## src/rtl/cereal_pkg.sv

```systemverilog
// Shared types and constants for the cereal serial receiver.
// The majority-vote sampling option is selected with CEREAL_RX_MAJORITY_EN.
package cereal_pkg;

  localparam int CEREAL_CLKS_PER_BIT_DFLT = 5208;
  localparam int CEREAL_DATA_W            = 8;

  typedef enum logic [2:0] {
    IDLE  = 3'd0,
    START = 3'd1,
    DATA  = 3'd2,
    STOP  = 3'd3,
    BREAK = 3'd4
  } cereal_state_e;

endpackage

```

## src/rtl/cereal_sync.sv

```systemverilog
// Two-flop synchronizer for asynchronous inputs; both stages reset to 1
// so an idle-high line does not look like an edge when reset is released.
module cereal_sync #(
  parameter int W = 1
) (
  input  logic         i_clk,
  input  logic         i_rst_n,
  input  logic [W-1:0] i_d,
  output logic [W-1:0] o_q
);

  logic [W-1:0] r_meta;
  logic [W-1:0] r_sync;

  always_ff @(posedge i_clk) begin
    if (!i_rst_n) begin
      r_meta <= '1;
      r_sync <= '1;
    end else begin
      r_meta <= i_d;
      r_sync <= r_meta;
    end
  end

  assign o_q = r_sync;

endmodule

```

## src/rtl/cereal_rx.sv

```systemverilog
// 8N1 serial receiver: mid-bit sampling, LSB-first shift, stop-bit check.
// Define CEREAL_RX_MAJORITY_EN to take each sample as a 3-cycle majority vote.
//
// state | meaning
// IDLE  | line idle, waiting for rx_s low
// START | counting to mid start bit, confirm it is still low
// DATA  | sampling 8 data bits, one per bit period
// STOP  | sampling the stop bit, strobe valid or frame_err
// BREAK | line held low after a framing error, wait for high
module cereal_rx
  import cereal_pkg::*;
#(
  parameter int CLKS_PER_BIT = CEREAL_CLKS_PER_BIT_DFLT
) (
  input  logic                     i_sysclk,
  input  logic                     i_rst_n,
  input  logic                     i_rx,
  output logic [CEREAL_DATA_W-1:0] o_data,
  output logic                     o_valid,
  output logic                     o_frame_err,
  output logic                     o_busy
);

  localparam int              CNT_W    = $clog2(CLKS_PER_BIT);
  localparam logic [CNT_W-1:0] CNT_LAST = CNT_W'(CLKS_PER_BIT - 1);
  localparam logic [CNT_W-1:0] CNT_HALF = CNT_W'(CLKS_PER_BIT / 2 - 1);

  cereal_state_e            r_state;
  logic [CNT_W-1:0]         r_cnt;
  logic [2:0]               r_idx;
  logic [CEREAL_DATA_W-1:0] r_shift;
  logic [CEREAL_DATA_W-1:0] r_data;
  logic                     r_valid;
  logic                     r_ferr;

  cereal_state_e            w_state_nxt;
  logic [CNT_W-1:0]         w_cnt_nxt;
  logic [2:0]               w_idx_nxt;
  logic [CEREAL_DATA_W-1:0] w_shift_nxt;
  logic [CEREAL_DATA_W-1:0] w_data_nxt;
  logic                     w_valid_nxt;
  logic                     w_ferr_nxt;
  logic                     w_rx_s;
  logic                     w_sample;

  cereal_sync #(.W(1)) u_sync (
    .i_clk   (i_sysclk),
    .i_rst_n (i_rst_n),
    .i_d     (i_rx),
    .o_q     (w_rx_s)
  );

`ifdef CEREAL_RX_MAJORITY_EN
  // Current rx_s plus the two previous cycles vote, so sample points do not move.
  logic [1:0] r_hist;

  always_ff @(posedge i_sysclk) begin
    if (!i_rst_n) r_hist <= 2'b11;
    else          r_hist <= {r_hist[0], w_rx_s};
  end

  assign w_sample = (w_rx_s & r_hist[0]) | (w_rx_s & r_hist[1]) | (r_hist[0] & r_hist[1]);
`else
  assign w_sample = w_rx_s;
`endif

  always_ff @(posedge i_sysclk) begin
    if (!i_rst_n) begin
      r_state <= IDLE;
      r_cnt   <= '0;
      r_idx   <= '0;
      r_shift <= '0;
      r_data  <= '0;
      r_valid <= 1'b0;
      r_ferr  <= 1'b0;
    end else begin
      r_state <= w_state_nxt;
      r_cnt   <= w_cnt_nxt;
      r_idx   <= w_idx_nxt;
      r_shift <= w_shift_nxt;
      r_data  <= w_data_nxt;
      r_valid <= w_valid_nxt;
      r_ferr  <= w_ferr_nxt;
    end
  end

  always_comb begin
    w_state_nxt = r_state;
    w_cnt_nxt   = r_cnt;
    w_idx_nxt   = r_idx;
    w_shift_nxt = r_shift;
    w_data_nxt  = r_data;
    w_valid_nxt = 1'b0;
    w_ferr_nxt  = 1'b0;
    case (r_state)
      IDLE: begin
        w_cnt_nxt = '0;
        if (!w_rx_s) w_state_nxt = START;
      end
      START: begin
        if (r_cnt == CNT_HALF) begin
          w_cnt_nxt   = '0;
          w_idx_nxt   = '0;
          w_state_nxt = w_sample ? IDLE : DATA;
        end else begin
          w_cnt_nxt = r_cnt + 1'b1;
        end
      end
      DATA: begin
        if (r_cnt == CNT_LAST) begin
          w_cnt_nxt          = '0;
          w_shift_nxt[r_idx] = w_sample;
          if (r_idx == 3'd7) w_state_nxt = STOP;
          else               w_idx_nxt   = r_idx + 3'd1;
        end else begin
          w_cnt_nxt = r_cnt + 1'b1;
        end
      end
      STOP: begin
        if (r_cnt == CNT_LAST) begin
          w_cnt_nxt = '0;
          if (w_sample) begin
            w_data_nxt  = r_shift;
            w_valid_nxt = 1'b1;
            w_state_nxt = IDLE;
          end else begin
            w_ferr_nxt  = 1'b1;
            w_state_nxt = BREAK;
          end
        end else begin
          w_cnt_nxt = r_cnt + 1'b1;
        end
      end
      BREAK: begin
        // Exit on the raw synchronized level so a stuck-low line never restarts a frame.
        w_cnt_nxt = '0;
        if (w_rx_s) w_state_nxt = IDLE;
      end
      default: begin
        w_state_nxt = IDLE;
      end
    endcase
  end

  assign o_data      = r_data;
  assign o_valid     = r_valid;
  assign o_frame_err = r_ferr;
  assign o_busy      = (r_state != IDLE);

endmodule

```

## config.mk

```make
export PLATFORM = ihp-sg13g2
export DESIGN_NAME = cereal_rx
export DESIGN_NICKNAME = d
export VERILOG_FILES = /design/src/rtl/cereal_pkg.sv /design/src/rtl/cereal_sync.sv /design/src/rtl/cereal_rx.sv
export SDC_FILE = /design/constraint.sdc
export NUM_CORES = 1
export LEC_CHECK = 0
export BUFFER_PORTS_ARGS = -buffer_cell sg13g2_buf_2
export CORE_UTILIZATION = 41
export CTS_BUF_LIST = sg13g2_buf_8
export DETAILED_ROUTE_END_ITERATION = 8
export GPL_TIMING_DRIVEN = 0
export MAX_ROUTING_LAYER = Metal4
export SLEW_MARGIN = 20
export SYNTH_ARGS = -nofsm -noshare
export SYNTH_HDL_FRONTEND = slang
export SYNTH_SLANG_ARGS = --single-unit
export TNS_END_PERCENT = 20
```

## constraint.sdc

```tcl
create_clock -name i_sysclk -period 1.8 [get_ports i_sysclk]
set_clock_uncertainty 0.1 [all_clocks]
set_input_delay 0.36 -clock i_sysclk [delete_from_list [all_inputs] [get_ports i_sysclk]]
set_output_delay 0.36 -clock i_sysclk [all_outputs]
set_load 0.02 [all_outputs]
```

== After elaboration in Yosys (flattened, before gate mapping) ==
Cells that the tools add are included.

* Register bits after elaboration: 39
* Bits in latches: 0
* RAM bits: 0
* Bits in read-only memories: 0
* Bits of input ports: 3
* Output and inout bits: 11
* Word-level logic and storage cells: 60
* Memories: 0

* $add $sub $neg: 2
* Multiply operators: 0
* Div/mod/pow operators: 0
* $lt $le $gt $ge: 2
* Equal/unequal tests: 14
* Shifts and indexed selects: 0
* Muxes and demuxes: 21
* Bitwise gates (word level): 0
* Reduce and logical (&&, ||, !) cells: 12

{| class="wikitable"
|+ Operators by type and width
! cell !! count
|-
| $pmux W13 S3 || 1
|-
| $mux W3 || 10
|-
| $mux W13 || 2
|-
| $pmux W3 S5 || 1
|-
| $add A13 B1 Y13 const B || 1
|-
| $eq A13 B12 Y1 const B || 1
|-
| $eq A13 B13 Y1 const B || 1
|-
| $ne A2 B2 Y1 const B || 6
|-
| $bwmux W8 || 1
|-
| $eq A3 B2 Y1 const B || 2
|-
| $eq A3 B3 Y1 const B || 2
|-
| $pmux W3 S2 || 1
|-
| $reduce_and A3 Y1 || 2
|-
| $reduce_and A6 Y1 || 1
|-
| $reduce_bool A3 Y1 || 2
|-
| $lt A3 B4 Y1 const B || 1
|-
| $reduce_and A4 Y1 || 1
|-
| $reduce_or A2 Y1 || 2
|-
| $add A3 B1 Y3 const B || 1
|-
| $demux W1 S3 || 1
|-
| $eq A3 B1 Y1 const B || 1
|-
| $ge A3 B1 Y1 const B || 1
|-
| $logic_not A3 Y1 || 1
|-
| $mux W1 || 3
|-
| other kinds (5) || 5
|}

== Longest topological paths before layout ==
Gate-level depths: netlist of run 1.

* Word-level depth: 5
* Mapped depth: 8
* Gate-level depth less buffers: 6

== Hierarchy ==
Synthesis of run 1 repeated with hierarchy kept, for this count alone.

* Cell total of the unflattened synthesis: 225
* Area, all modules: 3,757.6 um2

{| class="wikitable"
|+ By module, submodules not included
! module !! times used !! cells each !! area an instance (um2) !! sequential area each (um2)
|-
| cereal_rx || 1 || 220 || 3,634.2 || 1,812.6
|-
| cereal_sync || 1 || 5 || 123.4 || 98.0
|}

== Least setup slack after synthesis of run 1 ==
OpenSTA, ideal clock, no wires.

* Path type: register -> register
* Start point: reg r_cnt[10]
* End point: reg r_shift[3]
* Setup time: 0.122 ns
* Arrival: 1.038 ns
* Required time: 1.578 ns
* Path slack: 0.540 ns
* Stages on the path, launching flop included: 8
* Path buffers: 1
* Period minus slack after synthesis: 1.260 ns
* Cells stage by stage: dfrbpq_1 > nor2b_1 > nand4_1 > or2_1 > buf_4 > nor3_2 > nor2b_1 > mux2_1

* Word-level cells in the longest chain between the ends: 2

{| class="wikitable"
|+ RTL lines
! what !! RTL line !! source
|-
| start: declaration || cereal_rx.sv:29 || <nowiki>logic [CNT_W-1:0] r_cnt;</nowiki>
|-
| start signal: assignment || cereal_rx.sv:78 || <nowiki>r_cnt <= w_cnt_nxt;</nowiki>
|-
| $eq A13 B13 Y1 || cereal_rx.sv:110 || <nowiki>if (r_cnt == CNT_LAST) begin</nowiki>
|-
| $reduce_and A2 Y1 (no line) || - ||
|-
| end signal: assignment || cereal_rx.sv:80 || <nowiki>r_shift <= w_shift_nxt;</nowiki>
|-
| end: declaration || cereal_rx.sv:31 || <nowiki>logic [CEREAL_DATA_W-1:0] r_shift;</nowiki>
|}

Every way passes these cells.
A chain may end at the register's enable or synchronous reset.

== Worst setup path in the final report of run 1 ==
* Start point: reg r_state[2]
* End point: reg r_data[3], in the netlist o_data[3]

* Word-level cells in the longest chain between the ends: 2

{| class="wikitable"
|+ RTL lines
! what !! RTL line !! source
|-
| start: declaration || cereal_rx.sv:28 || <nowiki>cereal_state_e r_state;</nowiki>
|-
| start signal: assignment || cereal_rx.sv:77 || <nowiki>r_state <= w_state_nxt;</nowiki>
|-
| $eq A3 B2 Y1 || cereal_rx.sv:95 || <nowiki>case (r_state)</nowiki>
|-
| $reduce_and A3 Y1 (no line) || - ||
|-
| end signal: assignment || cereal_rx.sv:81 || <nowiki>r_data <= w_data_nxt;</nowiki>
|-
| end: declaration || cereal_rx.sv:32 || <nowiki>logic [CEREAL_DATA_W-1:0] r_data;</nowiki>
|}

Every way passes these cells.

==> summary.txt, run 1 <==
Worst setup path
  – Critical path arrival: 1.51 ns
  – Peak fanout along the critical path: 8
  – Critical path class: reg2reg
  – Worst Setup Start Kind: flip-flop
  – Critical path data required time: 1.74 ns
  – Worst setup EP type: flip-flop

STA
  – Slew HR: 88.6%
  – # setup viols final: 0
  – Max-fanout violation count: 0
  – RSZ-0062 raised after global routing: false
  – Fmax: 637 MHz
  – Final TNS setup: 0 ns
  – Hold Fails Final Rpt: 0
  – Tcrit/Tclk final: 87.3%
  – Final worst slack: 0.229 ns
  – Fin. max-slew vios: 0
  – Worst-Margin Slew: 0.287 ns
  – Min Clock Period, post-route: 1.57 ns

Job
  – Max_cap viols: 0

Routing
  – Drt first pass iters: 4
  – Number of vias per cell: 5.47
  – # DRC: 0
  – Final WL: 5510 um
  – Via Count: 1,575
  – DRT iter0 DRCs: 72
  – Drt wl/cell: 19.1 um
  – Routed Antenna Nets: 0

Global route
  – Pin count of the biggest net entering global routing: 9
  – Initial antenna violation count: 0
  – First-pass GRT wire length: 9280 um
  – Vias in the first global route: 1,680
  – GRT overflow: 0
  – Tot GR Track Use: 6.91%

Floorplanning
  – Core Area: 8530 um^2
  – Tap cells: 0
  – Row count: 24
  – Die area: 16,700 um^2
  – Top Ports: 14
  – Starting Density: 42.8%
  – Die height: 129 um
  – Die X: 129 um

Clock network
  – Clk buf depth: 2
  – # H-tree levels: 3
  – Setup bufs post-CTS: 0
  – Clk sinks: 39
  – Clock Latency Late Sink: 0.17 ns
  – CTS tree: built
  – Root Buffer: buf_8
  – CTS clk-pin slew, worst paths: 0.03 ns
  – Cts repair resizes: 0
  – Hold-fix buffer count after cts: 0
  – CTS buffer count: 9

Place
  – Setup slack at placement: 0.230 ns
  – GP Congestion: 0.548
  – Port buffer count: 13
  – Post-DP HPWL: 4330 um

Yosys
  – Syn_area_per_cell: 16.5 um^2
  – Syn Std Cell Area: 3650 um^2
  – Seq cells post-synth: 39
  – YS warnings: 1
  – Syn Inst Count: 221
  – Synth unique cells: 31
  – Post-synthesis sequential area ratio: 52.3%

Pwr
  – P_leak: 0.274 uW
  – Worst IR drop on VDD: 4.38 mV
  – Pwr/cell area: 435 nW/um^2

Finish
  – Synth-to-Final Area Change: 17.9%
  – Ratio of cells with drive above 1 in the final layout: 11.5%
  – Final #Nets: 292
  – Inserted Diodes: 0

Status
  – Status: completed

Worst hold path
  – Hold/Removal Path Class: reg2reg
-- worst max-delay path, stage by stage (launching register included) --
cell      delay (ns)
dfrbpq_1        0.18
buf_2           0.09
buf_1           0.15
nor2_1          0.16
nand3_1         0.12
buf_2           0.11
buf_1           0.16
nor2_2          0.20
nand2_1         0.11
a21oi_1         0.07
-- where the power goes --
part / switching [uW] / internal [uW]
logic: 62.2 / 38.1
registers: 5.89 / 1190
clock network: 215 / 368
total: 283 / 1590
-- final cells by class --
cell class / instances / area [um^2]
Fill cell: 529 / 4230
Sequential cell: 39 / 1910
Multi-Input combinational cell: 167 / 1610
Tie cell: 39 / 283
Clock buffer: 9 / 212
Timing Repair Buffer: 19 / 161
Buffer: 7 / 85.3
Inverter: 7 / 38.1
Clock inverter: 1 / 5.44
-- state kept, by name, indices dropped and copies added, names as in the netlist --
| name | flops |
|---|---|
| o_frame_err | 1 |
| u_sync.r_meta | 1 |
| r_shift | 8 |
| u_sync.o_q | 1 |
| r_idx | 3 |
| o_valid | 1 |
| r_state | 3 |
| o_data | 8 |
| r_cnt | 13 |
-- routing by layer --
metal / global-route usage (%) / vias to the layer above / wire length (um)
Metal2: 11.8 / 676 / 2840
Metal3: 8.44 / 18 / 2550
Metal4: 0 / 0 / 128
Metal5: - / - / 0
Metal1: - / 881 / -
-- placed cells by master, fill, tap and decap left out, drive strengths merged --
cell type / synthesis / routed
inv: 7 / 8
dfrbpq: 39 / 39
or2: 4 / 4
or3: 1 / 1
nand3: 11 / 11
a22oi: 3 / 3
or4: 1 / 1
nand4: 6 / 6
and2: 9 / 9
xor2: 7 / 7
nor4: 5 / 5
buf: 7 / 35
nor2: 27 / 27
nor3: 8 / 8
xnor2: 5 / 5
and4: 1 / 1
nor2b: 7 / 7
mux2: 4 / 4
o21ai: 21 / 21
nand2: 23 / 23
a21oi: 14 / 14
a21o: 2 / 2
nand2b: 8 / 8
tiehi: 1 / 39
-- synth_stat cells --
cell type | n | share of area [%]
dfrbpq_1 | 39 | 52
nor2_1 | 25 | 5.0
nand2_1 | 22 | 4.4
o21ai_1 | 21 | 5.2
a21oi_1 | 14 | 3.5
nand3_1 | 11 | 2.7
and2_1 | 9 | 2.2
nand2b_1 | 8 | 2.0
inv_1 | 7 | 1.0
nor2b_1 | 7 | 1.7
nor3_1 | 7 | 1.7
xor2_1 | 7 | 2.8
nand4_1 | 6 | 1.8
xnor2_1 | 5 | 2.0
mux2_1 | 4 | 2.0
or2_1 | 4 | 0.99
a22oi_1 | 3 | 0.89
nor4_1 | 3 | 0.89
a21o_1 | 2 | 0.70
buf_1 | 2 | 0.40
buf_2 | 2 | 0.50
buf_4 | 2 | 0.79
nor2_2 | 2 | 0.60
nor4_2 | 2 | 1.2
and4_1 | 1 | 0.40
buf_8 | 1 | 0.65
nand2_2 | 1 | 0.30
nor3_2 | 1 | 0.45
or3_1 | 1 | 0.35
or4_1 | 1 | 0.40
tiehi | 1 | 0.20
-- cells by family after synthesis --
| logic type | share of synthesized area (%) |
|---|---|
| other | 0.199 |
| and+or+nand+nor | 27.1 |
| muxes | 1.99 |
| buffers and inverters | 3.38 |
| AOI/OAI and AO/OA | 10.3 |
| DFF | 52.3 |
| xor gates and xnor gates | 4.77 |
-- worst paths after layout --
path | startpoint | end | slack (ns) | depth (start not counted)
worst min-delay path | u_sync.r_meta$_SDFF_PN1_ | u_sync.o_q$_SDFF_PN1_ | 0.16 | 1
worst max-delay path | r_state[2]$_SDFFE_PN0P_ | o_data[3]$_SDFFE_PN0P_ | 0.23 | 9
worst min register to register | u_sync.r_meta$_SDFF_PN1_ | u_sync.o_q$_SDFF_PN1_ | 0.16 | 1
worst max register to register | r_state[2]$_SDFFE_PN0P_ | o_data[3]$_SDFFE_PN0P_ | 0.23 | 9
-- through the flow --
stage          instance area [um^2]  std cells  total power (uW)  hold slack [ns]  util (%)
3_3_place_gp                   4050        272              1300            0.154      47.4
3_5_place_dp                   4090        278              1300            0.159      47.9
4_1_cts                        4310        288              1890            0.165      50.5
2_1_floorplan                  3930        259              1280            0.153         -
6_report                       4310        288              1880            0.161      50.5
5_1_grt                        4310        288              1940            0.176      50.5
No activity file was read; power rests on OpenSTA's default activity.
==> run 2: changes to the inputs <==
--- a/config.mk
+++ b/config.mk
@@ -6,6 +6,7 @@
 export NUM_CORES = 1
 export LEC_CHECK = 0
 export BUFFER_PORTS_ARGS = -buffer_cell sg13g2_buf_2
+export CORE_MARGIN = 35
 export CORE_UTILIZATION = 41
 export CTS_BUF_LIST = sg13g2_buf_8
 export DETAILED_ROUTE_END_ITERATION = 8
==> run 2 against run 1 <==
First-iteration DRC count shrank 17%. Critical path depth is the same. Non-clock buffer count is the same. Largest power group unchanged. Critical path type unchanged. Highest routed layer unchanged. Combinational power is essentially flat. Sequential cell count is the same. Via count shrank 0.57%. Register-to-register slack is essentially flat. Count of clock-buffer cells in the layout is the same.
==> summary.txt, run 2 (synthesis gave the netlist of run 1 again) <==
STA
  – Final TNS setup: 0 ns
  – Min Clock Period, post-route: 1.58 ns
  – Fin. max-slew vios: 0
  – Tcrit/Tclk final: 87.6%
  – Hold Fails Final Rpt: 0
  – Worst-Margin Slew: 0.278 ns
  – RSZ-0062 raised after global routing: false
  – Slew HR: 88.9%
  – Max-fanout violation count: 0
  – # setup viols final: 0
  – Fmax: 634 MHz

Routing
  – DRT iter0 DRCs: 60
  – Final WL: 5700 um
  – # DRC: 0
  – Via Count: 1,566
  – Routed Antenna Nets: 0
  – Drt wl/cell: 19.8 um
  – Drt first pass iters: 4
  – Number of vias per cell: 5.44

Worst setup path
  – Critical R2R Launch: r_state[2]$_SDFFE_PN0P_
  – Critical path data required time: 1.74 ns
  – FF-to-FF End: o_data[0]$_SDFFE_PN0P_
  – Critical path arrival: 1.51 ns
  – Peak fanout along the critical path: 8
  – Worst r2r path cells: 9
  – Worst Setup Start Kind: flip-flop
  – Worst-path cell chain: buf_2 > buf_1 > nor2_1 > nand3_1 > buf_2 > buf_1 > nor2_2 > nand2_1 > a21oi_1
  – Critical path class: reg2reg
  – Slowest-stage cell, CP: nor2_2
  – Crit-path max cell delay: 0.20 ns
  – R2R setup slack: 0.22 ns
  – Worst setup EP type: flip-flop

Pwr
  – Pwr/cell area: 437 nW/um^2
  – P_leak: 0.280 uW
  – Worst IR drop on VDD: 6.60 mV

Floorplanning
  – Die X: 164 um
  – Core Area: 8530 um^2
  – Row count: 24
  – Starting Density: 42.8%
  – Tap cells: 0
  – Die area: 27,000 um^2
  – Die height: 164 um
  – Top Ports: 14

Finish
  – Synth-to-Final Area Change: 17.9%
  – Final #Nets: 292
  – Most flop-heavy register: r_cnt
  – Most frequent cells in the layout: 39 x dfrbpq_1, 39 x tiehi, 25 x nor2_1
  – Ratio of cells with drive above 1 in the final layout: 11.5%
  – Inserted Diodes: 0
  – Non-Filler Instances: 288
  – Max FFs per register: 13
  – FILL cells: 495

Worst hold path
  – Hold path endpoint: u_sync.o_q$_SDFF_PN1_
  – Worst hold path depth: 1
  – Hold Path Origin: u_sync.r_meta$_SDFF_PN1_
  – Hold/Removal Path Class: reg2reg

Clock network
  – CTS tree: built
  – Clk buf depth: 2
  – Clock Latency Late Sink: 0.17 ns
  – # H-tree levels: 3
  – Root Buffer: buf_8
  – Setup bufs post-CTS: 0
  – CTS buffer count: 9
  – CTS clk-pin slew, worst paths: 0.03 ns
  – Hold-fix buffer count after cts: 0
  – Cts repair resizes: 0
  – Clk sinks: 39

Global route
  – First-pass GRT wire length: 9340 um
  – Vias in the first global route: 1,655
  – GRT overflow: 0
  – Initial antenna violation count: 0
  – Tot GR Track Use: 4.22%
  – Pin count of the biggest net entering global routing: 9

Place
  – GP Congestion: 0.594
  – DP Cell Count: 278
  – Port buffer count: 13
  – Post-DP HPWL: 4490 um

Status
  – Status: completed

Job
  – Max_cap viols: 0
[run 2: cell counts in the layout (fill, tap and decap cells not counted)]
No cell type changed its count.
[run 2: stage by stage]
stage | hold WS [ns] | util, % | total power [uW] | setup WS (ns) | area [um^2]
6_report | 0.171 | 50.5 | 1880 | 0.224 | 4310
4_1_cts | 0.174 | 50.5 | 1900 | 0.223 | 4310
3_3_place_gp | 0.156 | 47.4 | 1300 | 0.434 | 4050
2_1_floorplan | 0.153 | - | 1280 | 0.540 | 3930
5_1_grt | 0.179 | 50.5 | 1950 | 0.110 | 4310
3_5_place_dp | 0.163 | 47.9 | 1300 | 0.242 | 4090
[run 2: routing by layer]
| metal | vias to the layer above | track usage (%) | wire, um |
|---|---|---|---|
| Metal1 | 880 | - | - |
| Metal2 | 678 | 6.92 | 2830 |
| Metal3 | 8 | 5.42 | 2810 |
| Metal4 | 0 | 0 | 55 |
| Metal5 | - | - | 0 |
[run 2: power by group]
part | switching [uW] | total (uW) | internal [uW]
Clock | 223 | 591 | 368
Combinational | 62.0 | 100 | 38.1
Sequential | 5.85 | 1190 | 1190
Total | 291 | 1880 | 1590
[run 2: critical path, delay by kind of cell (launching register included)]
kind / cells / cell delay (ns)
compound gates: 1 / 0.07
flops: 1 / 0.17
buf+inv: 4 / 0.50
simple gates: 4 / 0.60
[run 2: worst max path at each step]
stage	from	endpoint	depth (start not counted)
CTS	r_state[2]$_SDFFE_PN0P_	o_data[1]$_SDFFE_PN0P_	9
global placement	r_cnt[10]$_SDFFE_PN0P_	r_shift[3]$_SDFFE_PN0P_	7
finish	r_state[2]$_SDFFE_PN0P_	o_data[0]$_SDFFE_PN0P_	9
detailed placement	r_state[2]$_SDFFE_PN0P_	o_data[1]$_SDFFE_PN0P_	9
floorplan	r_cnt[10]$_SDFFE_PN0P_	r_shift[3]$_SDFFE_PN0P_	7
global route	r_state[2]$_SDFFE_PN0P_	o_data[4]$_SDFFE_PN0P_	9
[run 2: area by class of cell]
type	count	area [um^2]	area share, %
tie	39	283	6.57
clock buffer	9	212	4.93
buffer	7	85.3	1.98
inverter	7	38.1	0.884
sequential	39	1910	44.3
multi-input combinational	167	1610	37.4
clock inverter	1	5.44	0.126
timing repair buffer	19	161	3.75
==> run 3: changes to the inputs <==
--- a/config.mk
+++ b/config.mk
@@ -6,12 +6,13 @@
 export NUM_CORES = 1
 export LEC_CHECK = 0
 export BUFFER_PORTS_ARGS = -buffer_cell sg13g2_buf_2
-export CORE_MARGIN = 35
+export CORE_MARGIN = 18
 export CORE_UTILIZATION = 41
 export CTS_BUF_LIST = sg13g2_buf_8
 export DETAILED_ROUTE_END_ITERATION = 8
 export GPL_TIMING_DRIVEN = 0
 export MAX_ROUTING_LAYER = Metal4
+export REMOVE_ABC_BUFFERS = 1
 export SLEW_MARGIN = 20
 export SYNTH_ARGS = -nofsm -noshare
 export SYNTH_HDL_FRONTEND = slang
==> run 3 against run 2 <==
Core utilization decreased by 0.64 points. Sequential power about the same. Count of clock-buffer cells in the layout unchanged. Via count increased by 1.9%. Non-clock buffer count decreased by 3. Wire length decreased by 1.5%. Global-route usage increased by 2.9 points. First-iteration DRC count increased by 65%. Worst setup slack got worse by 0.045 ns. Cell count decreased by 1.0%. Critical path type unchanged. Largest cell class unchanged. Highest routed layer unchanged.
==> summary.txt, run 3 (synthesis gave the netlist of run 1 again) <==
Clock network
  – Hold-fix buffer count after cts: 0
  – Root Buffer: buf_8
  – Clock Latency Late Sink: 0.17 ns
  – Clk buf depth: 2
  – CTS tree: built
  – Clk sinks: 39
  – CTS clk-pin slew, worst paths: 0.03 ns
  – CTS buffer count: 9
  – # H-tree levels: 3

Floorplanning
  – Top Ports: 14
  – Die X: 130 um
  – Die area: 17,000 um^2
  – Die height: 130 um
  – Row count: 24
  – Core Area: 8530 um^2
  – Starting Density: 42.8%
  – Tap cells: 0

Worst setup path
  – Critical path class: reg2reg
  – Critical path data required time: 1.75 ns
  – Peak fanout along the critical path: 8
  – Critical path arrival: 1.58 ns
  – Worst setup EP type: flip-flop
  – Worst Setup Start Kind: flip-flop

Global route
  – First-pass GRT wire length: 9680 um
  – GRT overflow: 0
  – Vias in the first global route: 1,634
  – Pin count of the biggest net entering global routing: 9
  – Initial antenna violation count: 0
  – Tot GR Track Use: 7.10%

Finish
  – Most flop-heavy register: r_cnt
  – Final #Nets: 289
  – Final cell area excluding filler cells: 4250 um^2
  – Most frequent cells in the layout: 39 x dfrbpq_1, 39 x tiehi, 25 x nor2_1
  – Synth-to-Final Area Change: 16.4%
  – FILL cells: 525
  – Final Util: 49.9%
  – Ratio of cells with drive above 1 in the final layout: 10.2%
  – Inserted Diodes: 0
  – Max FFs per register: 13

Routing
  – Number of vias per cell: 5.60
  – DRT iter0 DRCs: 99
  – Via Count: 1,595
  – # DRC: 0
  – Drt first pass iters: 4
  – Routed Antenna Nets: 0
  – Final WL: 5610 um
  – Drt wl/cell: 19.7 um

STA
  – Min Clock Period, post-route: 1.62 ns
  – Tcrit/Tclk final: 90.1%
  – Hold Fails Final Rpt: 0
  – Final TNS setup: 0 ns
  – Worst-Margin Slew: 0.286 ns
  – Max-fanout violation count: 0
  – RSZ-0062 raised after global routing: false
  – Fmax: 617 MHz
  – Fin. max-slew vios: 0
  – Slew HR: 88.6%
  – # setup viols final: 0

Place
  – Port buffer count: 13
  – Post-DP HPWL: 4240 um
  – Dpl cell area: 4040 um^2
  – GP Congestion: 0.554

Status
  – Status: completed

Pwr
  – Power Total: 1880 uW
  – Clock Power Share: 31.7%
  – P_int: 1580 uW
  – P_leak: 0.279 uW
  – Logic pwr share: 4.9%
  – Seq pwr share: 63.4%
  – Net Switching: 296 uW
  – Sw frac: 15.7%
  – Pwr/cell area: 442 nW/um^2
  – Worst IR drop on VDD: 4.51 mV

Worst hold path
  – Hold/Removal Path Class: reg2reg

Job
  – Max_cap viols: 0
==> run 3: power groups by stage <==
stage / logic [uW] / registers, uW / clock network [uW]
finish: 91.3 / 1190 / 596
detailed placement: 90.0 / 1200 / 0
global route: 105 / 1190 / 653
floorplan: 59.0 / 1210 / 0
global placement: 78.0 / 1210 / 0
CTS: 90.5 / 1190 / 616
==> run 3: what timing repair did <==
item | in CTS | in global routing
setup buffers | 0 | 0
gates resized for setup | 0 | 1
endpoints found under the hold margin | 0 | 0
endpoints found under the setup margin | 0 | 1
==> run 3: routing by layer <==
metal | routed length (um) | up-vias | share of wire [%] | track usage (%)
Metal1 | - | 876 | - | -
Metal4 | 91 | 0 | 1.6 | 0
Metal3 | 2610 | 19 | 46 | 8.08
Metal5 | 0 | - | 0 | -
Metal2 | 2910 | 700 | 52 | 12.9
==> run 3: critical path: stages, from the launching register on <==
cell and delay [ns]:
dfrbpq_1 0.21, nor2b_1 0.12, nand4_1 0.17, or2_1 0.14
buf_1 0.16, buf_2 0.17, nor3_2 0.12, nor2b_1 0.15
mux2_1 0.17
==> run 3: per-stage QoR <==
stage          hold slack, ns  setup slack [ns]  std cells
6_report                0.167             0.179        285
5_1_grt                 0.176            0.0313        285
4_1_cts                 0.170             0.122        285
3_5_place_dp            0.159             0.123        275
3_3_place_gp            0.156             0.218        265
2_1_floorplan           0.152             0.445        252
==> run 3: area by class of cell <==
type	count	area [um^2]	share of cell area (%)
timing repair buffer	23	192	4.52
multi-input combinational	167	1610	37.9
sequential	39	1910	44.9
inverter	7	38.1	0.896
clock inverter	1	5.44	0.128
tie	39	283	6.65
clock buffer	9	212	4.99
==> run 3: path summary, 6_finish.rpt <==
kind	from	end	slack [ns]	cells after the start
worst max-delay path	r_cnt[10]$_SDFFE_PN0P_	r_shift[3]$_SDFFE_PN0P_	0.18	8
worst min-delay path	u_sync.r_meta$_SDFF_PN1_	u_sync.o_q$_SDFF_PN1_	0.17	1
worst min register to register	u_sync.r_meta$_SDFF_PN1_	u_sync.o_q$_SDFF_PN1_	0.17	1
worst max register to register	r_cnt[10]$_SDFFE_PN0P_	r_shift[3]$_SDFFE_PN0P_	0.18	8
